`src/rtl/mem_arb_pkg.sv`:
```
// Shared types and constants for the fetch/data memory arbiter.
package mem_arb_pkg;

  localparam logic OWNER_IF = 1'b0;
  localparam logic OWNER_D  = 1'b1;

  typedef enum logic {
    IDLE = 1'b0,
    BUSY = 1'b1
  } arb_state_e;

  // lat_cnt is 3 bits wide, so the read latency must fit in 1..7.
  function automatic bit mem_lat_ok(input int lat);
    return (lat >= 1) && (lat <= 7);
  endfunction

endpackage

```
`src/rtl/mem_arbiter_if.sv`:
```
// Fetch port, data port and memory-macro bus seen by the arbiter.
interface mem_arbiter_if #(
  parameter int unsigned ADDR_W = 12,
  parameter int unsigned DATA_W = 16
);
  logic              if_req;
  logic [ADDR_W-1:0] if_addr;
  logic              if_gnt;
  logic              if_rvalid;
  logic [DATA_W-1:0] if_rdata;

  logic              d_req;
  logic              d_we;
  logic [ADDR_W-1:0] d_addr;
  logic [DATA_W-1:0] d_wdata;
  logic              d_gnt;
  logic              d_rvalid;
  logic [DATA_W-1:0] d_rdata;

  logic              mem_en;
  logic              mem_we;
  logic [ADDR_W-1:0] mem_addr;
  logic [DATA_W-1:0] mem_wdata;
  logic [DATA_W-1:0] mem_rdata;

  modport slave (
    input  if_req, if_addr, d_req, d_we, d_addr, d_wdata, mem_rdata,
    output if_gnt, if_rvalid, if_rdata, d_gnt, d_rvalid, d_rdata,
           mem_en, mem_we, mem_addr, mem_wdata
  );

  modport master (
    output if_req, if_addr, d_req, d_we, d_addr, d_wdata, mem_rdata,
    input  if_gnt, if_rvalid, if_rdata, d_gnt, d_rvalid, d_rdata,
           mem_en, mem_we, mem_addr, mem_wdata
  );
endinterface

```
`src/rtl/arb_starve_ctr.sv`:
```
// Saturating count of data grants that bypassed a waiting fetch.
module arb_starve_ctr #(
  parameter int unsigned MAX = 3
) (
  input  logic clk,
  input  logic rst,
  input  logic clr,
  input  logic inc,
  output logic full
);
  localparam int unsigned W = $clog2(MAX + 1);

  logic [W-1:0] cnt_q, cnt_d;

  assign full = (cnt_q == W'(MAX));

  always_comb begin
    cnt_d = cnt_q;
    if (clr)              cnt_d = '0;
    else if (inc && !full) cnt_d = cnt_q + W'(1);
  end

  // NOTE: sequential state is written with <= so every flop samples pre-edge values.
  always_ff @(posedge clk or negedge rst) begin
    if (!rst) cnt_q <= '0;
    else      cnt_q <= cnt_d;
  end

endmodule

```
`src/rtl/mem_arbiter.sv`:
```
// Shares one single-port memory between fetch and data ports; data has
// priority with a starvation guard for fetch, and a pipeline stall output.
module mem_arbiter
  import mem_arb_pkg::*;
#(
  parameter int unsigned ADDR_W     = 12,
  parameter int unsigned DATA_W     = 16,
  parameter int unsigned MEM_LAT    = 2,
  parameter int unsigned STARVE_MAX = 3
) (
  input  logic          clk,
  input  logic          rst,
  mem_arbiter_if.slave  bus,
  output logic          stall
);

  localparam logic [2:0] LAT_INIT = 3'(MEM_LAT - 1);

  if (!mem_lat_ok(MEM_LAT)) begin : g_bad_mem_lat
    $error("mem_arbiter: MEM_LAT must be in 1..7");
  end

  arb_state_e        state_q, state_d;
  logic [2:0]        lat_q, lat_d;
  logic              owner_q, owner_d;
  logic [DATA_W-1:0] if_rdata_q, d_rdata_q;
  logic [ADDR_W-1:0] addr_sel;

  logic ret_cycle, issue_ok, starve_full;
  logic if_gnt, d_gnt, if_rvalid, d_rvalid;

  assign ret_cycle = (state_q == BUSY) && (lat_q == 3'd0);
  // Grants are gated by reset so nothing reaches the macro while rst is low.
  assign issue_ok  = rst && ((state_q == IDLE) || ret_cycle);
  assign if_gnt    = issue_ok && bus.if_req && (!bus.d_req || starve_full);
  assign d_gnt     = issue_ok && bus.d_req && !(bus.if_req && starve_full);
  assign if_rvalid = ret_cycle && (owner_q == OWNER_IF);
  assign d_rvalid  = ret_cycle && (owner_q == OWNER_D);

  arb_starve_ctr #(.MAX(STARVE_MAX)) u_starve (
    .clk  (clk),
    .rst  (rst),
    .clr  (if_gnt || !bus.if_req),
    .inc  (d_gnt && bus.if_req),
    .full (starve_full)
  );

  always_ff @(posedge clk or negedge rst) begin
    if (!rst) begin
      state_q <= IDLE;
      lat_q   <= 3'd0;
      owner_q <= OWNER_IF;
    end else begin
      state_q <= state_d;
      lat_q   <= lat_d;
      owner_q <= owner_d;
    end
  end

  // NOTE: every always_comb output gets a default first, so no path can infer a latch.
  always_comb begin
    state_d = state_q;
    lat_d   = lat_q;
    owner_d = owner_q;
    if (if_gnt || (d_gnt && !bus.d_we)) begin
      state_d = BUSY;
      lat_d   = LAT_INIT;
      owner_d = d_gnt ? OWNER_D : OWNER_IF;
    end else if (d_gnt || ret_cycle) begin
      state_d = IDLE;
      lat_d   = 3'd0;
    end else if (state_q == BUSY) begin
      lat_d   = lat_q - 3'd1;
    end
  end

  always_comb begin
    addr_sel      = '0;
    if (d_gnt)       addr_sel = bus.d_addr;
    else if (if_gnt) addr_sel = bus.if_addr;

    bus.if_gnt    = if_gnt;
    bus.d_gnt     = d_gnt;
    bus.if_rvalid = if_rvalid;
    bus.d_rvalid  = d_rvalid;
    bus.mem_en    = if_gnt || d_gnt;
    bus.mem_we    = d_gnt && bus.d_we;
    bus.mem_addr  = addr_sel;
    bus.mem_wdata = d_gnt ? bus.d_wdata : '0;
    bus.if_rdata  = if_rvalid ? bus.mem_rdata : if_rdata_q;
    bus.d_rdata   = d_rvalid  ? bus.mem_rdata : d_rdata_q;
    stall         = (bus.if_req && !if_gnt) || (bus.d_req && !d_gnt) ||
                    ((state_q == BUSY) && (lat_q != 3'd0));
  end

  // Read data is shown combinationally on the return cycle and held afterwards.
  always_ff @(posedge clk or negedge rst) begin
    if (!rst) begin
      if_rdata_q <= '0;
      d_rdata_q  <= '0;
    end else begin
      if (if_rvalid) if_rdata_q <= bus.mem_rdata;
      if (d_rvalid)  d_rdata_q  <= bus.mem_rdata;
    end
  end

endmodule

```
`src/flat_wrapper.sv`:
```
// flat-port wrapper written by rule: the top's interface ports become plain ports
module mem_arbiter_flat import mem_arb_pkg::*;
#(
  parameter int unsigned ADDR_W     = 12,
  parameter int unsigned DATA_W     = 16,
  parameter int unsigned MEM_LAT    = 2,
  parameter int unsigned STARVE_MAX = 3
)
  (clk, rst, stall, bus_if_req, bus_if_addr, bus_d_req, bus_d_we, bus_d_addr, bus_d_wdata, bus_mem_rdata, bus_if_gnt, bus_if_rvalid, bus_if_rdata, bus_d_gnt, bus_d_rvalid, bus_d_rdata, bus_mem_en, bus_mem_we, bus_mem_addr, bus_mem_wdata);
  mem_arbiter_if #(.ADDR_W(ADDR_W), .DATA_W(DATA_W)) bus_i ();
  input  logic clk;
  input  logic rst;
  output logic stall;
  input wire logic [$bits(bus_i.if_req)-1:0] bus_if_req;
  input wire logic [$bits(bus_i.if_addr)-1:0] bus_if_addr;
  input wire logic [$bits(bus_i.d_req)-1:0] bus_d_req;
  input wire logic [$bits(bus_i.d_we)-1:0] bus_d_we;
  input wire logic [$bits(bus_i.d_addr)-1:0] bus_d_addr;
  input wire logic [$bits(bus_i.d_wdata)-1:0] bus_d_wdata;
  input wire logic [$bits(bus_i.mem_rdata)-1:0] bus_mem_rdata;
  output wire logic [$bits(bus_i.if_gnt)-1:0] bus_if_gnt;
  output wire logic [$bits(bus_i.if_rvalid)-1:0] bus_if_rvalid;
  output wire logic [$bits(bus_i.if_rdata)-1:0] bus_if_rdata;
  output wire logic [$bits(bus_i.d_gnt)-1:0] bus_d_gnt;
  output wire logic [$bits(bus_i.d_rvalid)-1:0] bus_d_rvalid;
  output wire logic [$bits(bus_i.d_rdata)-1:0] bus_d_rdata;
  output wire logic [$bits(bus_i.mem_en)-1:0] bus_mem_en;
  output wire logic [$bits(bus_i.mem_we)-1:0] bus_mem_we;
  output wire logic [$bits(bus_i.mem_addr)-1:0] bus_mem_addr;
  output wire logic [$bits(bus_i.mem_wdata)-1:0] bus_mem_wdata;
  assign bus_i.if_req = bus_if_req;
  assign bus_i.if_addr = bus_if_addr;
  assign bus_i.d_req = bus_d_req;
  assign bus_i.d_we = bus_d_we;
  assign bus_i.d_addr = bus_d_addr;
  assign bus_i.d_wdata = bus_d_wdata;
  assign bus_i.mem_rdata = bus_mem_rdata;
  assign bus_if_gnt = bus_i.if_gnt;
  assign bus_if_rvalid = bus_i.if_rvalid;
  assign bus_if_rdata = bus_i.if_rdata;
  assign bus_d_gnt = bus_i.d_gnt;
  assign bus_d_rvalid = bus_i.d_rvalid;
  assign bus_d_rdata = bus_i.d_rdata;
  assign bus_mem_en = bus_i.mem_en;
  assign bus_mem_we = bus_i.mem_we;
  assign bus_mem_addr = bus_i.mem_addr;
  assign bus_mem_wdata = bus_i.mem_wdata;
  mem_arbiter #(.ADDR_W(ADDR_W), .DATA_W(DATA_W), .MEM_LAT(MEM_LAT), .STARVE_MAX(STARVE_MAX)) u_core (.clk(clk), .rst(rst), .bus(bus_i), .stall(stall));
endmodule
```
`config.mk`:
```
export PLATFORM = asap7
export DESIGN_NAME = mem_arbiter_flat
export DESIGN_NICKNAME = d
export VERILOG_FILES = /design/src/rtl/mem_arb_pkg.sv /design/src/rtl/mem_arbiter_if.sv /design/src/rtl/arb_starve_ctr.sv /design/src/rtl/mem_arbiter.sv /design/src/flat_wrapper.sv
export SDC_FILE = /design/constraint.sdc
export NUM_CORES = 1
export LEC_CHECK = 0
export BUFFER_PORTS_ARGS = -buffer_cell BUFx2_ASAP7_75t_R
export CAP_MARGIN = 40
export CORE_UTILIZATION = 32
export CORNER = BC
export DETAILED_ROUTE_END_ITERATION = 7
export GPL_ROUTABILITY_DRIVEN = 0
export PLACE_DENSITY = 0.71
export SLEW_MARGIN = 15
export SYNTH_ARGS = -nofsm -noshare
export SYNTH_HDL_FRONTEND = slang
export SYNTH_HIERARCHICAL = 1
export SYNTH_MINIMUM_KEEP_SIZE = 0
export SYNTH_SLANG_ARGS = --single-unit
```
`constraint.sdc`:
```
# times in ps, capacitances in fF
create_clock -name clk -period 360 [get_ports clk]
set_clock_uncertainty 10 [all_clocks]
set_input_delay 54 -clock clk [delete_from_list [all_inputs] [get_ports clk]]
set_output_delay 54 -clock clk [all_outputs]
set_load 10 [all_outputs]
```
==> results of run 1 <==
[power groups by stage]
stage / Sequential [mW] / Combinational, mW / Clock (mW)
floorplan: 0.311 / 0.663 / 0
global placement: 0.318 / 0.794 / 0
detailed placement: 0.319 / 0.795 / 0
CTS: 0.314 / 0.797 / 0.0996
global route: 0.317 / 0.816 / 0.105
finish: 0.313 / 0.793 / 0.0979
[Yosys cell counts]
library cell	number	area share, %
AND2x2	10	2.9
AND2x4	9	4.3
AND3x1	3	0.86
AND4x2	1	0.38
AO21x1	2	0.57
AO22x1	2	0.86
AO22x2	10	4.8
AO31x2	1	0.76
AOI211x1	2	1.1
AOI21x1	1	0.38
BUFx3	5	1.4
BUFx4f	3	1.1
BUFx6f	6	2.9
DFFASRHQNx1	39	48
INVx1	11	1.6
INVx2	1	0.19
MAJx2	1	0.43
NAND2x1	35	10
NOR2x1	3	0.86
NOR2x2	1	0.48
OA211x2	3	1.1
OA21x2	34	11
OAI21x1	2	0.76
OR2x2	3	0.86
OR3x1	1	0.29
OR3x2	1	0.33
OR4x1	2	0.67
TIEHIx1	2	0.29
[critical path, cell delays in order (launching register included)]
cell and delay (ps):
DFFASRHQNx1 68, AO31x2 33, AND4x2 65, AND2x2 27, BUFx2 26
[kinds of logic (layout without fill, tap and decap cells)]
group	Yosys count	count (layout)
compound gates	57	57
fa+ha+maj	1	1
buf+inv	26	150
flops	39	39
other cells	2	39
simple gates	69	69
[flip-flops by register name, summed over array words and instances (netlist names)]
| name | flops |
|---|---|
| u_core/lat_q | 3 |
| u_core/d_rdata_q | 16 |
| u_core/if_rdata_q | 16 |
| u_core/owner_q | 1 |
| u_core/u_starve/cnt_q | 2 |
| u_core/state_q | 1 |
[stage by stage]
step / worst slack [ps] / util [%] / area (um^2) / hold slack, ps
after floorplan: 127 / - / 32.2 / 27.1
after global placement: 82.3 / 45.9 / 42.1 / 35.5
after detailed placement: 77.2 / 45.9 / 42.1 / 35.4
after CTS: 31.3 / 46.7 / 42.9 / 17.0
after global routing: 22.8 / 46.7 / 42.9 / 15.2
final: 28.8 / 46.7 / 42.9 / 18.1
[final timing paths]
check,slack (ps),endpoint,start
setup reg to reg,105,u_core/u_starve/cnt_q[1],u_core/state_q
hold / removal,18,u_core/if_rdata_q[5],bus_mem_rdata[5]
min in group asynchronous,26,u_core/owner_q,rst
setup / recovery,29,bus_mem_wdata[2],u_core/state_q
hold reg to reg,36,u_core/d_rdata_q[7],u_core/d_rdata_q[7]
max in group asynchronous,285,u_core/if_rdata_q[7],rst
[cell type report]
class | count | area (um^2)
fillers | 482 | 49.0
flip-flops and latches | 39 | 14.8
multi-input cells | 127 | 13.5
repair buffers | 130 | 9.58
well taps | 70 | 2.04
tie cells | 39 | 1.71
clock buffers | 7 | 0.671
inverters | 12 | 0.539
clock inverters | 1 | 0.0875
[layer usage]
metal	wire length (um)	vias to the layer above	GRT usage [%]	part of all wire [%]
M4	139	20	4.65	19
M1	-	921	-	-
M7	0	-	0	0
M6	0	0	0	0
M5	18	0	1.63	2.5
M3	276	182	10.1	38
M2	297	1226	14.7	41
==> reports/qor.txt, run 1 <==
Final period util: 92.0%
Final Power: 1.20 mW
Crit Path Category: reg -> out
Most frequent cells in the layout: BUFx2 (133), DFFASRHQNx1 (39), TIEHIx1 (39), NAND2x1 (35), OA21x2 (34)
Seq pwr share: 26.0%
Worst-path clk slew: 27 ps
Complex-gate fraction of the synthesized area: 21.8%
Worst path required time: 296 ps
Antenna fix cells: 0
Placed cells: 417
Initial Util: 33.3%
Comb power frac: 65.9%
Share of cells above drive strength 1: 60.0%
Seq/Total Area, Yosys: 48.4%
DRT Pass-1 Iters: 3
Pwr Density: 28100 mW/mm^2
Maxcap violations: 0
Gr ovfl total: 0
Post-CTS setup buffer count: 0
Die ar.: 139 um^2
Worst Reg2Reg Path Length in Cells: 6
I/O Buffers: 127
Final hold violation count: 0
Area Overhead vs Synth: 40.4%
Cts bufs inserted: 5
Worst slew pin tran: 103 ps
Mapped cell area: 30.5 um^2
# nets final: 415
Xor and xnor area share after synthesis: 0%
I/O pins: 128
Hold Crit Class: in -> reg
Core area: 91.9 um^2
Commonest non-fill, non-tap cell in the layout: BUFx2
Vias in the first global route: 2250
Warnings from Yosys: 34
Min Tclk post-route: 331 ps
Startpoint types: flip-flop
CTS tree: built
Worst slew margin: 67.7%
CTS sink count: 39
Pin count of the biggest net entering global routing: 43
Max Buffers Root-to-Sink: 2
Cell variety after synth: 28
Fmax: 3020 MHz
Hold depth: 2
Post-DP HPWL: 577 um
Net Sw Frac: 52.7%
GRT Util Overall: 6.23%
FP Rows: 35
Final setup vio count: 0
Syn avg cell area: 0.157 um^2
CTS root buf: BUFx2
Critical path capture point type: output port
Run status: complete, no violations
NetSw: 0.635 mW
Pint: 0.570 mW
Die Height: 11.8 um
Hold-fix buffers at CTS: 0
Critical Path AT: 267 ps
Clk pwr share: 8.1%
Crit Path Max Fanout: 34
Clk Latency, worst-skew pair: 39 ps
Adder-Cell Fraction of Synth Area: 0.430%
Starting DRT DRC Count: 21
Vias per inst: 5.53
First-pass GRT wire length: 1.12 mm
# resized after CTS: 0
Setup TNS: 0 ps
Remaining DRCs: 0
Routed Antenna Nets: 0
Simple-gate share of the synthesized area: 21.9%
Peak supply drop: 4.30 mV
Finished Layout Cells: 425
Die Wd: 11.8 um
Largest family of logic cells by synthesized area: simple AND/OR/NAND/NOR gates
Leak Pwr: 22.2 nW
Final WL: 731 um
Number of synthesized register bits: 39
Vias post-DR: 2349
Slew Limit Fails: 0
RSZ-0062 raised after global routing: no
H-tree depth: 2
WL/cell: 1.72 um
Post-Syn Instances: 194
Note: power is estimated with default switching activity, not from simulation.
==> inputs of run 2 (changes only) <==
- CORE_MARGIN: not set -> 1.2
==> run 2 against run 1 <==
  * Flip-flop and latch count is the same
  * Hold slack got worse by 0.98 ps
  * Power fell by 1.6%
  * Critical path depth unchanged
  * Sequential share of layout area rose by 0.24 points
  * Sequential power barely moved
  * Register-to-register slack improved by 4 ps
==> reports/qor.txt, run 2 (synthesized netlist as in run 1, its figures left out) <==
Final setup vio count: 0
Leak Pwr: 21.8 nW
FP Rows: 35
Core area: 91.9 um^2
Routed Antenna Nets: 0
Share of cells above drive strength 1: 59.9%
Worst path required time: 296 ps
H-tree depth: 2
R2r startpoint: u_core/state_q
Final period util: 90.9%
Crit Path Category: reg -> out
# nets final: 415
Die ar.: 148 um^2
Run status: complete, no violations
RSZ-0062 raised after global routing: no
# resized after CTS: 0
Critical path capture point type: output port
CTS root buf: BUFx2
Crit Path Max Fanout: 34
Maxcap violations: 0
Crit. Startpoint: u_core/state_q
Area Overhead vs Synth: 39.4%
Die Wd: 12.2 um
Final hold violation count: 0
Seq pwr share: 26.4%
Fmax: 3060 MHz
DRT Pass-1 Iters: 2
Final WL: 773 um
Max Buffers Root-to-Sink: 2
Vias in the first global route: 2278
Slew Limit Fails: 0
Critical Path AT: 263 ps
Post-CTS setup buffer count: 0
Min Tclk post-route: 327 ps
Hold depth: 2
Initial Util: 33.3%
Flop2flop setup slack: 109 ps
Pint: 0.548 mW
NetSw: 0.637 mW
Post-DP HPWL: 612 um
Number of fill cells: 467
Worst Reg2Reg Path Length in Cells: 6
Clk Latency, worst-skew pair: 38 ps
I/O Buffers: 127
Pwr Density: 27800 mW/mm^2
Comb power frac: 67.0%
Starting DRT DRC Count: 35
Critical path endpoint: bus_mem_wdata[7]
Final Power: 1.18 mW
Commonest non-fill, non-tap cell in the layout: BUFx2
Vias per inst: 5.80
Top flop regs: u_core/d_rdata_q: 16 flops, u_core/if_rdata_q: 16 flops, u_core/lat_q: 3 flops
Worst slew pin tran: 101 ps
Remaining DRCs: 0
Worst slew margin: 68.6%
Most frequent cells in the layout: BUFx2 (132), DFFASRHQNx1 (39), TIEHIx1 (39), NAND2x1 (35), OA21x2 (34)
Vias post-DR: 2459
Startpoint types: flip-flop
Gr ovfl total: 0
GRT Util Overall: 6.15%
Antenna fix cells: 0
Pin count of the biggest net entering global routing: 42
Die Height: 12.2 um
Worst-path clk slew: 29 ps
CTS tree: built
Hold Crit Class: in -> reg
FF-to-FF End: u_core/u_starve/cnt_q[1]
First-pass GRT wire length: 1.20 mm
Net Sw Frac: 53.8%
Hold-fix buffers at CTS: 0
Setup TNS: 0 ps
I/O pins: 128
WL/cell: 1.82 um
Clk pwr share: 6.6%
Peak supply drop: 4.09 mV
CTS sink count: 39
Cts bufs inserted: 5
[run 2: cell count changes in the layout (fill, tap and decap cells not counted)]
cell and change:
BUFx3 +1, BUFx12 -1, BUFx6f -1, BUFx2 -1, INVx3 +1
[run 2: routing by layer]
layer	global-route usage (%)	wire length (um)	vias to the layer above
M1	-	-	920
M5	1.62	23	0
M2	14.9	314	1317
M4	4.74	152	27
M3	9.52	283	195
M7	0	0	-
M6	0	0	0
[run 2: worst min-delay path by stage]
stage,start,end,slack [ps]
after detailed placement,u_core/d_rdata_q[0],u_core/d_rdata_q[0],35
final,bus_mem_rdata[15],u_core/d_rdata_q[15],17
after global routing,bus_mem_rdata[15],u_core/if_rdata_q[15],15
after global placement,u_core/d_rdata_q[1],u_core/d_rdata_q[1],35
after CTS,bus_mem_rdata[15],u_core/if_rdata_q[15],17
after floorplan,rst,u_core/d_rdata_q[0],27
[run 2: cell type report]
type	count	area, um^2	area share, %
Clock buffer	5	0.365	0.856
Clock inverter	2	0.160	0.377
Multi-Input combinational cell	127	13.5	31.6
Timing Repair Buffer	130	9.52	22.4
Inverter	12	0.539	1.27
Sequential cell	39	14.8	34.7
Tie cell	39	1.71	4.01
Tap cell	70	2.04	4.79
[run 2: stage by stage]
| stage | hold WS (ps) | cells | area (um^2) | utilization (%) | worst slack, ps |
|---|---|---|---|---|---|
| floorplan | 27.1 | 231 | 32.2 | - | 127 |
| global placement | 35.4 | 417 | 42.1 | 45.8 | 81.6 |
| detailed placement | 35.5 | 417 | 42.1 | 45.8 | 79.7 |
| CTS | 17.1 | 424 | 42.6 | 46.4 | 34.0 |
| global route | 14.5 | 424 | 42.6 | 46.4 | 23.2 |
| finish | 17.1 | 424 | 42.6 | 46.4 | 32.7 |
[run 2: power groups by stage]
stage                     clock network, mW  registers (mW)  logic [mW]
final                                0.0777           0.313       0.794
after global placement                    0           0.318       0.794
after detailed placement                  0           0.319       0.796
after CTS                            0.0787           0.313       0.799
after floorplan                           0           0.311       0.663
after global routing                 0.0832           0.317       0.817
[run 2: worst max-delay path: stages (launching register included)]
cell and delay [ps]:
DFFASRHQNx1 67, AO31x2 32, AND4x2 65, AND2x4 25
BUFx2 25
==> inputs of run 3 (changes only) <==
- CORE_UTILIZATION: 32 -> 50
- PLACE_DENSITY: 0.71 -> 0.95
==> run 3 against run 2 <==
  * Die area decreased by 30%
  * Count of clock-buffer cells in the layout grew 3
  * Via count grew 3.6%
  * Final cell count is 3.1% lower
  * First-iteration DRC count rose by 34%
  * Clock power rose by 26%
  * Critical path type unchanged
==> reports/qor.txt, run 3 (synthesized netlist as in run 1, its figures left out) <==
Commonest non-fill, non-tap cell in the layout: BUFx2
Top flop regs: u_core/d_rdata_q: 16 flops, u_core/if_rdata_q: 16 flops, u_core/lat_q: 3 flops
Design Area, Final: 42.4 um^2
Pwr Density: 28400 mW/mm^2
Fmax: 3000 MHz
Remaining DRCs: 0
WL/cell: 1.78 um
Vias per inst: 6.20
Net Sw Frac: 52.5%
Post-DP HPWL: 592 um
Initial Util: 52.3%
Worst-path cell chain: AO31x2 > AND4x2 > AND2x2 > BUFx2
Routed Antenna Nets: 0
Clk Latency, worst-skew pair: 38 ps
Crit Path Max Fanout: 34
I/O Buffers: 127
Seq pwr share: 26.0%
Area Overhead vs Synth: 39.0%
Pin count of the biggest net entering global routing: 42
Pint: 0.573 mW
Comb power frac: 65.8%
Die ar.: 104 um^2
Worst path required time: 296 ps
Die Wd: 10.2 um
Vias post-DR: 2548
Place WS: 77.2 ps
Max Buffers Root-to-Sink: 2
RSZ-0062 raised after global routing: no
Setup TNS: 0 ps
Hold-fix buffers at CTS: 0
Peak supply drop: 5.53 mV
H-tree depth: 2
GRT Util Overall: 8.39%
CTS root buf: BUFx2
Worst-path clk slew: 25 ps
Worst slew pin tran: 101 ps
Run status: complete, no violations
Post-CTS setup buffer count: 0
Final period util: 92.5%
Slew Limit Fails: 0
Max incr delay on CP: 68 ps
Most frequent cells in the layout: BUFx2 (133), DFFASRHQNx1 (39), TIEHIx1 (39), NAND2x1 (35), OA21x2 (34)
Post-Route Utilization: 72.7%
# resized after CTS: 0
I/O pins: 128
Share of cells above drive strength 1: 60.0%
Critical path capture point type: output port
Leak Pwr: 22.1 nW
Die Height: 10.2 um
Startpoint types: flip-flop
Antenna fix cells: 0
CTS tree: built
Hold Crit Class: in -> reg
Final hold violation count: 0
Gr ovfl total: 0
Finished Layout Cells: 411
Final worst slack: 27.2 ps
Final hold slack: 19.2 ps
Clk pwr share: 8.1%
Placement Cell Area: 41.7 um^2
Starting DRT DRC Count: 47
Worst slew margin: 68.5%
Min Tclk post-route: 333 ps
Core area: 58.4 um^2
DRT Pass-1 Iters: 2
FP Rows: 28
Critical Path AT: 269 ps
# nets final: 415
Placed cells: 403
Vias in the first global route: 2628
Crit Path Category: reg -> out
Final setup vio count: 0
Cell at the slowest stage of the critical path: DFFASRHQNx1
Maxcap violations: 0
CTS sink count: 39
First-pass GRT wire length: 1.13 mm
NetSw: 0.633 mW
Final Power: 1.21 mW
Final WL: 733 um
Cts bufs inserted: 5
-- run 3: path summary, 6_finish.rpt --
check,from,cells after the start,endpoint,slack [ps]
setup / recovery,u_core/state_q,4,bus_mem_wdata[1],27
hold / removal,bus_mem_rdata[15],2,u_core/d_rdata_q[15],19
setup reg to reg,u_core/state_q,6,u_core/u_starve/cnt_q[1],104
hold reg to reg,u_core/d_rdata_q[7],2,u_core/d_rdata_q[7],36
max in group asynchronous,rst,2,u_core/if_rdata_q[7],286
min in group asynchronous,rst,2,u_core/u_starve/cnt_q[0],31
-- run 3: power groups by stage --
stage	clock (mW)	combinational, mW	sequential [mW]
finish	0.0980	0.794	0.314
floorplan	0	0.663	0.311
detailed placement	0	0.795	0.319
global route	0.103	0.814	0.317
global placement	0	0.789	0.318
CTS	0.0977	0.797	0.314
-- run 3: critical path, delay by kind of cell (launching register included) --
family,cells,cell delay (ps)
and+or+nand+nor,2,95
AOI/OAI and AO/OA,1,33
DFF,1,68
buffers and inverters,1,26
-- run 3: area by class of cell --
| cell class | count | area [um^2] |
|---|---|---|
| inverter | 12 | 0.539 |
| tie | 39 | 1.71 |
| sequential | 39 | 14.8 |
| fill | 321 | 15.9 |
| clock buffer | 8 | 0.787 |
| timing repair buffer | 130 | 9.52 |
| tap | 56 | 1.63 |
| multi-input combinational | 127 | 13.5 |
-- run 3: per-layer routing --
| metal | routed length [um] | up-vias | global-route usage [%] |
|---|---|---|---|
| M7 | 0 | - | 0 |
| M1 | - | 921 | - |
| M2 | 192 | 1286 | 14.1 |
| M3 | 343 | 225 | 17.8 |
| M6 | 0 | 0 | 0 |
| M5 | 125 | 0 | 6.87 |
| M4 | 70 | 116 | 2.51 |
